`src/rtl/mmul_loop_sequencer.sv`:
```
// Loop-nest sequencer for the BRAM matrix-multiply datapath: issues the
// k/i/j read-address stream and the one-cycle-delayed C write-back stream.
module mmul_loop_sequencer #(
  parameter int unsigned LOG_ORDER = 6,
  parameter int unsigned AW        = 2 * LOG_ORDER
) (
  input  logic          CLK,
  input  logic          RST,
  input  logic          START,
  input  logic          STALL,
  output logic          BUSY,
  output logic          DONE,
  output logic          rd_valid,
  output logic [AW-1:0] a_rd_addr,
  output logic [AW-1:0] b_rd_addr,
  output logic [AW-1:0] c_rd_addr,
  output logic          rd_first,
  output logic          wb_enable,
  output logic [AW-1:0] wb_addr,
  output logic          wb_first
);

  localparam logic [LOG_ORDER-1:0] CNT_MAX = '1;
  localparam logic [LOG_ORDER-1:0] CNT_ONE = LOG_ORDER'(1);

  typedef enum logic [1:0] {
    ST_IDLE,
    ST_RUN,
    ST_DRAIN
  } state_t;

  state_t               state_q, state_d;
  logic [LOG_ORDER-1:0] i_q, i_d;
  logic [LOG_ORDER-1:0] j_q, j_d;
  logic [LOG_ORDER-1:0] k_q, k_d;
  logic                 done_q, done_d;
  logic                 wb_enable_q, wb_enable_d;
  logic [AW-1:0]        wb_addr_q, wb_addr_d;
  logic                 wb_first_q, wb_first_d;

  assign BUSY      = (state_q != ST_IDLE);
  assign DONE      = done_q;
  assign rd_valid  = (state_q == ST_RUN) && !STALL;
  assign a_rd_addr = {i_q, k_q};
  assign b_rd_addr = {k_q, j_q};
  assign c_rd_addr = {i_q, j_q};
  assign rd_first  = (k_q == '0);
  assign wb_enable = wb_enable_q;
  assign wb_addr   = wb_addr_q;
  assign wb_first  = wb_first_q;

  // Next-state, counter advance and write-back capture.
  always_comb begin
    state_d     = state_q;
    i_d         = i_q;
    j_d         = j_q;
    k_d         = k_q;
    done_d      = 1'b0;
    wb_enable_d = rd_valid;
    wb_addr_d   = c_rd_addr;
    wb_first_d  = rd_first;
    case (state_q)
      ST_IDLE: begin
        if (START) begin
          state_d = ST_RUN;
          i_d     = '0;
          j_d     = '0;
          k_d     = '0;
        end
      end
      ST_RUN: begin
        if (rd_valid) begin
          // Counters wrap naturally to 0 after the final tuple.
          j_d = j_q + CNT_ONE;
          if (j_q == CNT_MAX) begin
            i_d = i_q + CNT_ONE;
            if (i_q == CNT_MAX) begin
              k_d = k_q + CNT_ONE;
              if (k_q == CNT_MAX) begin
                state_d = ST_DRAIN;
              end
            end
          end
        end
      end
      ST_DRAIN: begin
        state_d = ST_IDLE;
        done_d  = 1'b1;
      end
      default: begin
        state_d = ST_IDLE;
      end
    endcase
  end

  always_ff @(posedge CLK) begin
    if (RST) begin
      state_q     <= ST_IDLE;
      i_q         <= '0;
      j_q         <= '0;
      k_q         <= '0;
      done_q      <= 1'b0;
      wb_enable_q <= 1'b0;
      wb_addr_q   <= '0;
      wb_first_q  <= 1'b0;
    end else begin
      state_q     <= state_d;
      i_q         <= i_d;
      j_q         <= j_d;
      k_q         <= k_d;
      done_q      <= done_d;
      wb_enable_q <= wb_enable_d;
      wb_addr_q   <= wb_addr_d;
      wb_first_q  <= wb_first_d;
    end
  end

endmodule

```
`config.mk`:
```
export PLATFORM = ihp-sg13g2
export DESIGN_NAME = mmul_loop_sequencer
export DESIGN_NICKNAME = d
export VERILOG_FILES = /design/src/rtl/mmul_loop_sequencer.sv
export SDC_FILE = /design/constraint.sdc
export NUM_CORES = 1
export LEC_CHECK = 0
export BUFFER_PORTS_ARGS = -buffer_cell sg13g2_buf_2
export CORE_MARGIN = 22
export CORE_UTILIZATION = 52
export CTS_CLUSTER_SIZE = 4
export DETAILED_ROUTE_END_ITERATION = 16
export PLACE_DENSITY = 0.8
export SLEW_MARGIN = 5
export SYNTH_ARGS = -nofsm -noshare
export SYNTH_HDL_FRONTEND = slang
export SYNTH_SLANG_ARGS = --single-unit
```
`constraint.sdc`:
```
create_clock -name CLK -period 1.5 [get_ports CLK]
set_clock_uncertainty 0.1 [all_clocks]
set_input_delay 0.075 -clock CLK [delete_from_list [all_inputs] [get_ports CLK]]
set_output_delay 0.075 -clock CLK [all_outputs]
set_load 0.02 [all_outputs]
```
# Word-level counts from Yosys, hierarchy flattened
# Index checks and enable logic that the tools add are counted.
dict set report word_totals {
  ff_bits 35
  latchBits 0
  mem_bits_rw 0
  mem_bits_ro 0
  input_bits 4
  out_inout_bits 54
  elab_cells 48
  mem_count 0
}
dict set report classes {
  n_addsub 3
  n_mul 0
  n_div 0
  order_cmp 0
  n_eq_ne 10
  shifts 0
  muxes 17
  bitwise 0
  reduce_logical 10
}
# operator n
set op_table {}
lappend op_table {{$mux 6} 7}
lappend op_table {{$pmux 6 s2} 3}
lappend op_table {{$add 6x1->6 const B} 3}
lappend op_table {{$eq 6x6->1 const B} 3}
lappend op_table {{$mux 2} 5}
lappend op_table {{$reduce_and 5->1} 2}
lappend op_table {{$logic_not 6->1} 1}
lappend op_table {{$ne 2x1->1 const B} 3}
lappend op_table {{$ne 2x2->1 const B} 2}
lappend op_table {{$pmux 2 s2} 1}
lappend op_table {{$reduce_and 4->1} 1}
lappend op_table {{$reduce_bool 2->1} 2}
lappend op_table {{$reduce_and 3->1} 1}
lappend op_table {{$eq 2x1->1 const B} 1}
lappend op_table {{$eq 2x2->1 const B} 1}
lappend op_table {{$logic_not 2->1} 1}
lappend op_table {{$logic_and 1x1->1} 1}
lappend op_table {{$logic_not 1->1} 1}
lappend op_table {{$mux 1} 1}

# Longest topological paths before layout
# Gate-level depths: netlist of the first run.
dict set report depth {
  depth_word 6
  depth_mapped 6
  mapped_depth_nobuf 6
}

# Worst setup path after synthesis of the first run
# No wires, ideal clock.
dict set report synth_path {
  path_type {reg2reg}
  start {register j_q[0]}
  end {register k_q[2]}
  setup_ns 0.122
  t_arrival_ns 1.152
  required_ns 1.278
  setup_slack_ns 0.127
  stages_incl_launch_ff 6
  path_buffers 0
  period_less_slack_ns 1.373
  cell_sequence {dfrbpq_1 > nand3_1 > nor4_2 > nand3_1 > mux2_1 > a21oi_2}
}
dict set report synth_between {
  elab_chain_len 3
}
# item line
set synth_rtl {}
lappend synth_rtl {{start, declared} 34} ;# logic [LOG_ORDER-1:0] j_q, j_d;
lappend synth_rtl {{start signal, assigned} 109} ;# j_q <= j_d;
lappend synth_rtl {{$eq 6x6->1} 75} ;# if (j_q == CNT_MAX) begin
lappend synth_rtl {{$ne 2x1->1 (no line)} n/a}
lappend synth_rtl {{$reduce_and 5->1 (no line)} n/a}
lappend synth_rtl {{end signal, assigned} 110} ;# k_q <= k_d;
lappend synth_rtl {{end, declared} 35} ;# logic [LOG_ORDER-1:0] k_q, k_d;
# No other way between the ends.
# A chain may end at the register's enable or synchronous reset.

# Worst setup path after layout of the first run
dict set report layout_path {
  start {register state_q[0]}
  end {register k_q[5]}
}
dict set report layout_between {
  elab_chain_len 4
  word_cells_on_any_way 10
  classes_between {eq/ne: 5; mux: 1; reduce/logical: 4}
}
# item line
set layout_rtl {}
lappend layout_rtl {{start, declared} 32} ;# state_t state_q, state_d;
lappend layout_rtl {{start signal, assigned} 107} ;# state_q <= state_d;
lappend layout_rtl {{$eq 2x1->1} {43, 62}}
lappend layout_rtl {{$logic_and 1x1->1} 43} ;# assign rd_valid = (state_q == ST_RUN) && !STALL;
lappend layout_rtl {{$ne 2x2->1 (no line)} n/a}
lappend layout_rtl {{$reduce_and 5->1 (no line)} n/a}
# Parallel ways exist; a longest one is shown, timed or not.

==> summary.md, run 1 <==
| Metric | Value |
|---|---|
| Cells after synthesis | `approximately 190` |
| Share of cells above drive strength 1 | `0.2448` |
| GRT Overall Usage | `0.06260` |
| Hpwl dp | `4996 microns` |
| Via total after detailed routing | `1528` |
| N_diodes | `0` |
| Outcome | `finished clean` |
| Crit-path leading delay family | `simple AND/OR/NAND/NOR gates` |
| Slew headroom | `0.8553` |
| Syn avg cell area | `around 17 sq um` |
| Detail Route Metal4 WL | `between 200 and 300 microns` |
| Max-fanout violation count | `0` |
| Post-synth cell types | `30` |
| N_taps | `0` |
| Hold Path Class | `primary input to flop` |
| First-pass iteration count of the detailed router | `4` |
| Crit. End Element | `flop` |
| Synth top cells by count | `35 x dfrbpq_1, 21 x buf_1, 16 x nor2_1, 15 x a21oi_1, 14 x o21ai_1` |
| Max Clk Rate | `approximately 740 MHz` |
| Final hold viol count | `0` |
| Clk sinks | `35` |
| Crit path cell chain | `nor2b_2, nand2b_2, inv_1, buf_1, nand4_1, a21oi_1` |
| GRT overflow | `0` |
| Post-layout nets | `291` |
| Pins Over Slew Limit | `0` |
| Critical Path RT | `around 1.5 ns` |
| Number of global-route vias before repair | `around 1400` |
| Placeable Area | `roughly 5800 sq um` |
| Buffers and inverters on the worst path | `2` |
| Clk buf depth | `2` |
| Placed cell count | `271` |
| Startpoint Class | `flop` |
| Initial DRC count | `82` |
| CTS tree | `done` |
| WL per Instance | `roughly 22 microns` |
| Initial Util | `0.5344` |
| H-tree depth | `3` |
| Clock latency on the worst-skew pair | `between 0.2 and 0.25 ns` |
| PortBufs | `57` |
| Global-route wire length before repair | `9734 microns` |
| Most used DFF post-synth | `dfrbpq_1` |
| DRT Wirelength | `around 6400 microns` |
| TritonCTS Buffers | `9` |
| Worst Path Class, Setup | `flop to flop` |
| Dominant cells by area after synthesis | `dfrbpq_1 55%, buf_1 4.9%, a21oi_1 4.4%` |
| PnR Total Power | `between 1500 and 2000 uW` |
| Die width | `about 120 microns` |
| Remaining antenna violation count after routing | `0` |
| Mapped cell area | `3103 sq um` |
| Metal3 wire length | `roughly 2600 microns` |
| Most common cell in the synthesized netlist | `dfrbpq_1` |
| Global placer's final weighted congestion | `approximately 0.50` |
| Area fraction of the dominant cell type after synthesis | `0.5526` |
| Full die area | `14700 sq um` |
| I/O pin total | `58` |
| Final period util | `0.9008` |
| LEAKAGE | `approximately 0.13 uW` |
| Sequential element share of the synthesized area | `0.5526` |
| Core Rows | `20` |
| CTS Root Cell | `buf_4` |
| Synth warn | `1` |
| Slew @ Worst Pin | `0.3628 ns` |
| Slowest stage delay, CP | `about 0.24 ns` |
| WL Metal2 | `approximately 3500 microns` |
| Slowest-stage cell, CP | `dfrbpq_1` |
| Syn-to-layout area delta | `28.71%` |
| #FFs+latches synth | `35` |
| Die height | `between 100 and 150 microns` |
| Post-route cell area | `3993 sq um` |
| Via density | `about 5.3` |
| Yosys top cell by area | `dfrbpq_1` |
| Pwr/cell area | `approximately 460 nW/um^2` |
| Final setup vio count | `0` |
| Tmin final | `1.351 ns` |
| Maximum vdd drop | `~0.0038 V` |
| Reg clk slew, reported paths | `about 0.040 ns` |
| DP Area | `3785 sq um` |
| TNS Setup | `0 ns` |
| # DRC | `0` |
| Post-Layout Cell Count | `290` |
| CP Data Arrival Time | `1.34 ns` |
| Initial antenna violation count | `0` |
| Crit-path max FO | `7` |
| Largest net degree at the start of global routing | `9` |
| RSZ-0062 raised after global routing | `false` |
| Max_cap viols | `0` |
## flip-flops by register name (all words and copies together), names as in the netlist
register,flops
DONE,1
i_q,6
j_q,6
k_q,6
state_q,2
wb_addr,12
wb_enable,1
wb_first,1
## power breakdown
part	total, uW	switching, uW	internal, uW
logic	98.5	67.0	31.5
registers	1270	3.31	1270
clock network	451	222	230
## per-stage QoR
| step | setup slack (ns) | hold WS [ns] | util |
|---|---|---|---|
| floorplan | 0.1266 | 0.03962 | - |
| global placement | 0.07647 | 0.1553 | 0.6519 |
| detailed placement | 0.04344 | 0.1531 | 0.6519 |
| CTS | 0.02393 | 0.04318 | 0.6819 |
| global route | 0.03782 | 0.01034 | 0.6878 |
| finish | 0.1488 | 0.02384 | 0.6878 |
## cells in the final DEF, fill, tap and decap left out, types with 11 or more instances in the layout
cell | netlist | final
a21oi_1 | 15 | 15
buf_1 | 21 | 19
buf_2 | 0 | 57
dfrbpq_1 | 35 | 35
inv_1 | 13 | 18
nand2_1 | 11 | 11
nor2_1 | 16 | 16
o21ai_1 | 14 | 14
tiehi | 1 | 35
## tightest hold or removal path, delay by kind of cell
family	cells	cell delay, ns
buffers and inverters	1	0.06
and+or+nand+nor	2	0.17
## routing by layer
metal | up-vias | global-route usage | part of all wire
Metal5 | - | 0 | 0
Metal4 | 0 | 0 | 0.047
Metal3 | 65 | 0.08599 | 0.41
Metal2 | 650 | 0.1767 | 0.55
Metal1 | 813 | - | -
## area by class of cell
class	instances	area, sq um
clock inverter	5	27.22
sequential	35	1715
timing repair buffer	77	671.3
tie	35	254.0
inverter	13	70.76
multi-input combinational	116	1125
clock buffer	9	130.6
fill	286	1813
## path summary, 6_finish.rpt
path	endpoint	from	depth (start not counted)	slack, ns
setup / recovery	k_q[5]	state_q[0]	6	0.15
hold / removal	wb_enable	STALL	3	0.02
setup reg to reg	k_q[5]	state_q[0]	6	0.15
hold reg to reg	wb_addr[11]	i_q[5]	2	0.23
## cell families (layout without fill, tap and decap cells)
| kind of cell | Yosys count | in the layout | share of synthesized area |
|---|---|---|---|
| simple gates | 77 | 77 | 0.2304 |
| buf+inv | 36 | 104 | 0.08421 |
| flops | 35 | 35 | 0.5526 |
| compound gates | 34 | 34 | 0.1047 |
| xor+xnor | 3 | 3 | 0.01404 |
| mux | 2 | 2 | 0.01170 |
| other cells | 1 | 35 | 0.002339 |
## what timing repair did
| item | in CTS | in global routing |
|---|---|---|
| setup buffers | 0 | 4 |
| endpoints found under the hold margin | 3 | 0 |
| endpoints found under the setup margin | 0 | 6 |
| resized for setup | 0 | 1 |
| hold buffers | 1 | 0 |
Note: power is estimated with default switching activity, not from simulation.
==> run 2, diff against run 1 <==
--- a/config.mk
+++ b/config.mk
@@ -5,12 +5,12 @@
 export SDC_FILE = /design/constraint.sdc
 export NUM_CORES = 1
 export LEC_CHECK = 0
-export BUFFER_PORTS_ARGS = -buffer_cell sg13g2_buf_2
 export CORE_MARGIN = 22
-export CORE_UTILIZATION = 52
+export CORE_UTILIZATION = 61
 export CTS_CLUSTER_SIZE = 4
 export DETAILED_ROUTE_END_ITERATION = 16
-export PLACE_DENSITY = 0.8
+export DONT_BUFFER_PORTS = 1
+export PLACE_DENSITY = 0.91
 export SLEW_MARGIN = 5
 export SYNTH_ARGS = -nofsm -noshare
 export SYNTH_HDL_FRONTEND = slang
==> summary.md, run 2 (synthesis gave the netlist of run 1 again) <==
| Metric | Value |
|---|---|
| Outcome | `finished clean` |
| Metal3 wire length | `2603 microns (+0.62%)` |
| Max-fanout violation count | `0 (unchanged)` |
| Detail Route Metal4 WL | `406 microns (+37%)` |
| Post-layout nets | `248 (-15%)` |
| Initial Util | `0.6419 (+0.1075)` |
| Worst Path Class, Setup | `flop to output port` |
| Clk sinks | `35 (unchanged)` |
| Largest register FFs | `12 (unchanged)` |
| Number of global-route vias before repair | `1409 (+0.57%)` |
| Crit-path max FO | `5 (-2)` |
| WL per Instance | `24.92 microns (+14%)` |
| Syn-to-layout area delta | `15.50%` |
| CP Data Arrival Time | `1.20 ns (-0.14 ns)` |
| Filler cells | `209 (-27%)` |
| Die width | `115.3 microns (-4.9%)` |
| RSZ-0062 raised after global routing | `false` |
| Area of the multi-input gates | `1119 sq um (-0.48%)` |
| Remaining antenna violation count after routing | `0 (unchanged)` |
| Pins Over Slew Limit | `0 (unchanged)` |
| GRT overflow | `0 (unchanged)` |
| Slew @ Worst Pin | `0.3246 ns (-0.03815 ns)` |
| I/O pin total | `58 (unchanged)` |
| N_taps | `0 (unchanged)` |
| Final hold viol count | `0 (unchanged)` |
| WL Metal2 | `3144 microns (-9.4%)` |
| Core Rows | `18 (-10%)` |
| Final worst slack | `0.1231 ns (-0.02563 ns)` |
| Crit. End Element | `output port` |
| PortBufs | `0 (-100%)` |
| Post-place setup slack | `0.1775 ns (+0.1340 ns)` |
| Critical Path RT | `1.32 ns (-0.17 ns)` |
| Global placer's final weighted congestion | `0.5154 (+3.7%)` |
| Hpwl dp | `4714 microns (-5.6%)` |
| Die height | `115.3 microns (-4.9%)` |
| Via total after detailed routing | `1462 (-4.3%)` |
| Tmin final | `1.377 ns (+0.02563 ns)` |
| Final core utilization | `0.7414 (+0.05355)` |
| Final period util | `0.9179 (+0.01709)` |
| Initial DRC count | `72 (-12%)` |
| Initial antenna violation count | `0 (unchanged)` |
| Final setup vio count | `0 (unchanged)` |
| DP Area | `3355 sq um (-11%)` |
| Global-route wire length before repair | `9496 microns (-2.4%)` |
| TritonCTS Buffers | `9 (unchanged)` |
| GRT Overall Usage | `0.06590 (+0.003295)` |
| Full die area | `13300 sq um (-9.5%)` |
| Max Clk Rate | `726.3 MHz (-1.9%)` |
| Post-route cell area | `3583 sq um (-10%)` |
| Clk buf depth | `2 (unchanged)` |
| Hold Path Class | `primary input to flop` |
| # DRC | `0 (unchanged)` |
| DRT Wirelength | `6155 microns (-3.2%)` |
| CTS Root Cell | `buf_4` |
| Largest net degree at the start of global routing | `31 (+22)` |
| Reg clk slew, reported paths | `0.04 ns (about the same)` |
| Via density | `5.919 (+12%)` |
| Leading cell types in the layout, fill and taps excluded | `35 x dfrbpq_1, 35 x tiehi, 31 x buf_1` |
| PnR Total Power | `1808 uW (-0.72%)` |
| First-pass iteration count of the detailed router | `4 (unchanged)` |
| Slew headroom | `0.8705 (+0.01521)` |
| Startpoint Class | `flop` |
| Total area of sequential cells | `1715 sq um (unchanged)` |
| LEAKAGE | `0.09517 uW (-29%)` |
| Share of cells above drive strength 1 | `0.05668 (-0.1881)` |
| Maximum vdd drop | `0.004741 V (+25%)` |
| CTS tree | `done` |
| TNS Setup | `0 ns (unchanged)` |
| N_diodes | `0 (unchanged)` |
| Pwr/cell area | `504.5 nW/um^2 (+11%)` |
| H-tree depth | `3 (unchanged)` |
| Placeable Area | `4834 sq um (-17%)` |
| Max_cap viols | `0 (unchanged)` |
| Clock latency on the worst-skew pair | `0.23 ns (about the same)` |
[run 2: metrics by stage]
stage,std cells,hold WS [ns]
floorplan,222,0.03962
global placement,226,0.04131
detailed placement,226,0.04492
CTS,242,0.02025
global route,247,0.02484
finish,247,0.02912
[run 2: final timing paths]
kind               from          to  slack, ns  cells after the start
min               STALL  state_q[1]       0.03                      4
min reg2reg  state_q[0]        DONE       0.24                      1
max reg2reg      j_q[1]      k_q[1]       0.14                      6
max              k_q[3]    rd_first       0.12                      4
[run 2: repair_timing]
item                                   4_1_cts  5_1_grt
endpoints found under the hold margin       35        0
setup endpoints to repair                    0        1
hold buffers                                 2        0
resized for setup                            0        1
setup buffers                                0        0
[run 2: cell type report]
type	instances	area share
flip-flops and latches	35	0.4785
multi-input cells	116	0.3124
repair buffers	34	0.07443
tie cells	35	0.07089
clock buffers	9	0.03646
inverters	13	0.01975
clock inverters	5	0.007595
[run 2: per-layer routing]
metal	vias up	GRT usage	part of all wire
Metal5	-	0	0
Metal4	0	0.006303	0.066
Metal3	63	0.09284	0.42
Metal2	670	0.1761	0.51
Metal1	729	-	-
[run 2: critical path, stage by stage, from the launching register on]
cell      delay (ns)
dfrbpq_1        0.18
buf_1           0.19
or4_1           0.24
nor3_1          0.18
buf_1           0.19
[run 2: report_power, final]
| group | total, uW | internal (uW) | switching [uW] |
|---|---|---|---|
| combinational | 88.3 | 24.5 | 63.8 |
| clock | 446 | 229 | 216 |
| sequential | 1270 | 1270 | 5.67 |
| total | 1810 | 1520 | 286 |
==> run 3, diff against run 2 <==
--- a/config.mk
+++ b/config.mk
@@ -11,6 +11,7 @@
 export DETAILED_ROUTE_END_ITERATION = 16
 export DONT_BUFFER_PORTS = 1
 export PLACE_DENSITY = 0.91
+export SKIP_LAST_GASP = 1
 export SLEW_MARGIN = 5
 export SYNTH_ARGS = -nofsm -noshare
 export SYNTH_HDL_FRONTEND = slang
==> constraint.sdc (replaced) <==
create_clock -name CLK -period 1.5 [get_ports CLK]
set_clock_uncertainty 0.1 [all_clocks]
set_input_delay 0.075 -clock CLK [delete_from_list [all_inputs] [get_ports CLK]]
set_output_delay 0.075 -clock CLK [all_outputs]
set_load 0.1 [all_outputs]
==> summary.md, run 3 (synthesis gave the netlist of run 1 again) <==
| Metric | Value |
|---|---|
| TritonCTS Buffers | `9 (unchanged)` |
| Slowest-stage cell, CP | `nor4_2` |
| H-tree depth | `3 (unchanged)` |
| First-pass iteration count of the detailed router | `4 (unchanged)` |
| Outcome | `finished clean` |
| Global placer's final weighted congestion | `0.5158 (about the same)` |
| DRT Wirelength | `6129 microns (-0.42%)` |
| GRT overflow | `0 (unchanged)` |
| CP Data Arrival Time | `1.39 ns (+0.19 ns)` |
| Worst R2R End | `k_q[1]` |
| # DRC | `0 (unchanged)` |
| Final period util | `0.9269 (+0.009038)` |
| Reg2reg setup slack | `0.11 ns (-0.03 ns)` |
| CTS tree | `done` |
| Crit path cell chain | `nand3_1, nor4_2, buf_1, nand4_1, a21oi_1` |
| I/O pin total | `58 (unchanged)` |
| Sw Share | `0.1735 (+0.01531)` |
| Die width | `115.3 microns (unchanged)` |
| PortBufs | `0 (unchanged)` |
| Final setup vio count | `0 (unchanged)` |
| Int Power | `1540 uW (+1.2%)` |
| Initial Util | `0.6419 (unchanged)` |
| Psw | `323.3 uW (+13%)` |
| WL per Instance | `24.52 microns (-1.6%)` |
| Worst reg2reg startpoint | `j_q[2]` |
| Via total after detailed routing | `1462 (unchanged)` |
| Max-fanout violation count | `0 (unchanged)` |
| Filler cells | `196 (-6.2%)` |
| N_diodes | `0 (unchanged)` |
| Clock latency on the worst-skew pair | `0.23 ns (about the same)` |
| Pins Over Slew Limit | `0 (unchanged)` |
| Slew @ Worst Pin | `0.8321 ns (+0.5075 ns)` |
| Crit. End Element | `flop` |
| Hpwl dp | `4590 microns (-2.6%)` |
| Slowest stage delay, CP | `0.29 ns (+0.05 ns)` |
| Number of global-route vias before repair | `1395 (-0.99%)` |
| Die height | `115.3 microns (unchanged)` |
| Hold worst-path end | `i_q[4]` |
| Final hold viol count | `0 (unchanged)` |
| Worst Path Class, Setup | `flop to flop` |
| Share of cells above drive strength 1 | `0.1640 (+0.1073)` |
| GRT Overall Usage | `0.06477 (-0.001130)` |
| Startpoint Class | `flop` |
| Maximum vdd drop | `0.003901 V (-18%)` |
| Post-layout nets | `249 (+0.40%)` |
| Final core utilization | `0.7583 (+0.01689)` |
| Critical Path RT | `1.50 ns (+0.18 ns)` |
| Via density | `5.848 (-1.2%)` |
| Clk buf depth | `2 (unchanged)` |
| Core Rows | `18 (unchanged)` |
| Logic gate share of total power | `0.060 (+0.011)` |
| Final hold slack | `0.03841 ns (+0.009290 ns)` |
| Full die area | `13300 sq um (unchanged)` |
| Max_cap viols | `0 (unchanged)` |
| Global-route wire length before repair | `9352 microns (-1.5%)` |
| Largest register FFs | `12 (unchanged)` |
| Syn-to-layout area delta | `18.13%` |
| Min-Delay Path Depth | `3 (-1)` |
| Most common cell after layout, fill and taps aside | `tiehi` |
| Post-Layout Cell Count | `250 (+1.2%)` |
| Placed cell count | `227 (+0.44%)` |
| Remaining antenna violation count after routing | `0 (unchanged)` |
| Placeable Area | `4834 sq um (unchanged)` |
| Reg clk slew, reported paths | `0.04 ns (about the same)` |
| RSZ-0062 raised after global routing | `false` |
| Pwr/cell area | `508.5 nW/um^2 (+0.79%)` |
| CTS Root Cell | `buf_4` |
| Initial DRC count | `167 (+130%)` |
| N_taps | `0 (unchanged)` |
| Clock share of power | `0.250 (+0.003)` |
| Largest net degree at the start of global routing | `31 (unchanged)` |
| Max Clk Rate | `719.2 MHz (-0.97%)` |
| Hold Crit Start | `START` |
| Reg2Reg Depth | `5 (-1)` |
| Initial antenna violation count | `0 (unchanged)` |
| LEAKAGE | `0.09434 uW (-0.87%)` |
| Crit-path max FO | `7 (+2)` |
| Clk sinks | `35 (unchanged)` |
| Reg power frac | `0.690 (-0.015)` |
| Tmin final | `1.390 ns (+0.01356 ns)` |
| Leading cell types in the layout, fill and taps excluded | `35 x tiehi, 22 x buf_1, 21 x dfrbpq_1` |
| Hold Path Class | `primary input to flop` |
| Slew headroom | `0.6681 (-0.2024)` |
[run 3: metrics by stage]
stage                      TNS (ns)  power [uW]  instance area [sq um]  setup WS, ns
after floorplan           -0.001449        1387                   3382     -0.001449
after global placement            0        1394                   3424        0.2510
after detailed placement          0        1396                   3424        0.1805
after CTS                         0        1871                   3629        0.1139
after global routing              0        1929                   3665       0.02595
final                             0        1864                   3665        0.1096
[run 3: routing by layer]
layer	wire length [microns]	GRT usage	part of all wire
Metal5	0	0	0
Metal4	462	0.001751	0.075
Metal3	2436	0.08812	0.40
Metal2	3230	0.1817	0.53
[run 3: worst max-delay path, delay by kind of cell, from the launching register on]
family,cells,cell delay [ns]
AND/OR/NAND/NOR,3,0.67
buffers and inverters,1,0.17
AO/OA/AOI/OAI,1,0.10
flip-flops,1,0.22
[run 3: layout make-up]
type                            instances  area, sq um  area share
Tie cell                               35        254.0     0.06931
Timing Repair Buffer                   35        301.2     0.08218
Sequential cell                        35         1740      0.4748
Clock inverter                          5        27.22    0.007426
Multi-Input combinational cell        116         1127      0.3074
Clock buffer                           11        145.2     0.03960
Inverter                               13        70.76     0.01931
[run 3: power groups by stage]
stage               clock network, uW  registers [uW]  logic (uW)
detailed placement                  0            1300        95.4
global route                      523            1280         122
CTS                               480            1290         106
floorplan                           0            1310        78.7
global placement                    0            1300        93.0
finish                            466            1290         112
[run 3: worst max-delay path by stage]
| stage | start | end | slack (ns) | cells past startpoint |
|---|---|---|---|---|
| floorplan | k_q[2] | wb_first | -0.001 | 3 |
| global placement | i_q[1] | state_q[0] | 0.25 | 5 |
| detailed placement | j_q[2] | k_q[1] | 0.18 | 6 |
| CTS | j_q[2] | k_q[1] | 0.11 | 6 |
| global route | j_q[2] | k_q[3] | 0.03 | 6 |
| finish | j_q[2] | k_q[1] | 0.11 | 5 |
[run 3: timing repair]
action / in CTS / in global routing
setup buffers: 0 / 0
endpoints found under the setup margin: 0 / 0
hold endpoints to repair: 35 / 0
hold buffers: 2 / 0
resized for setup: 0 / 0
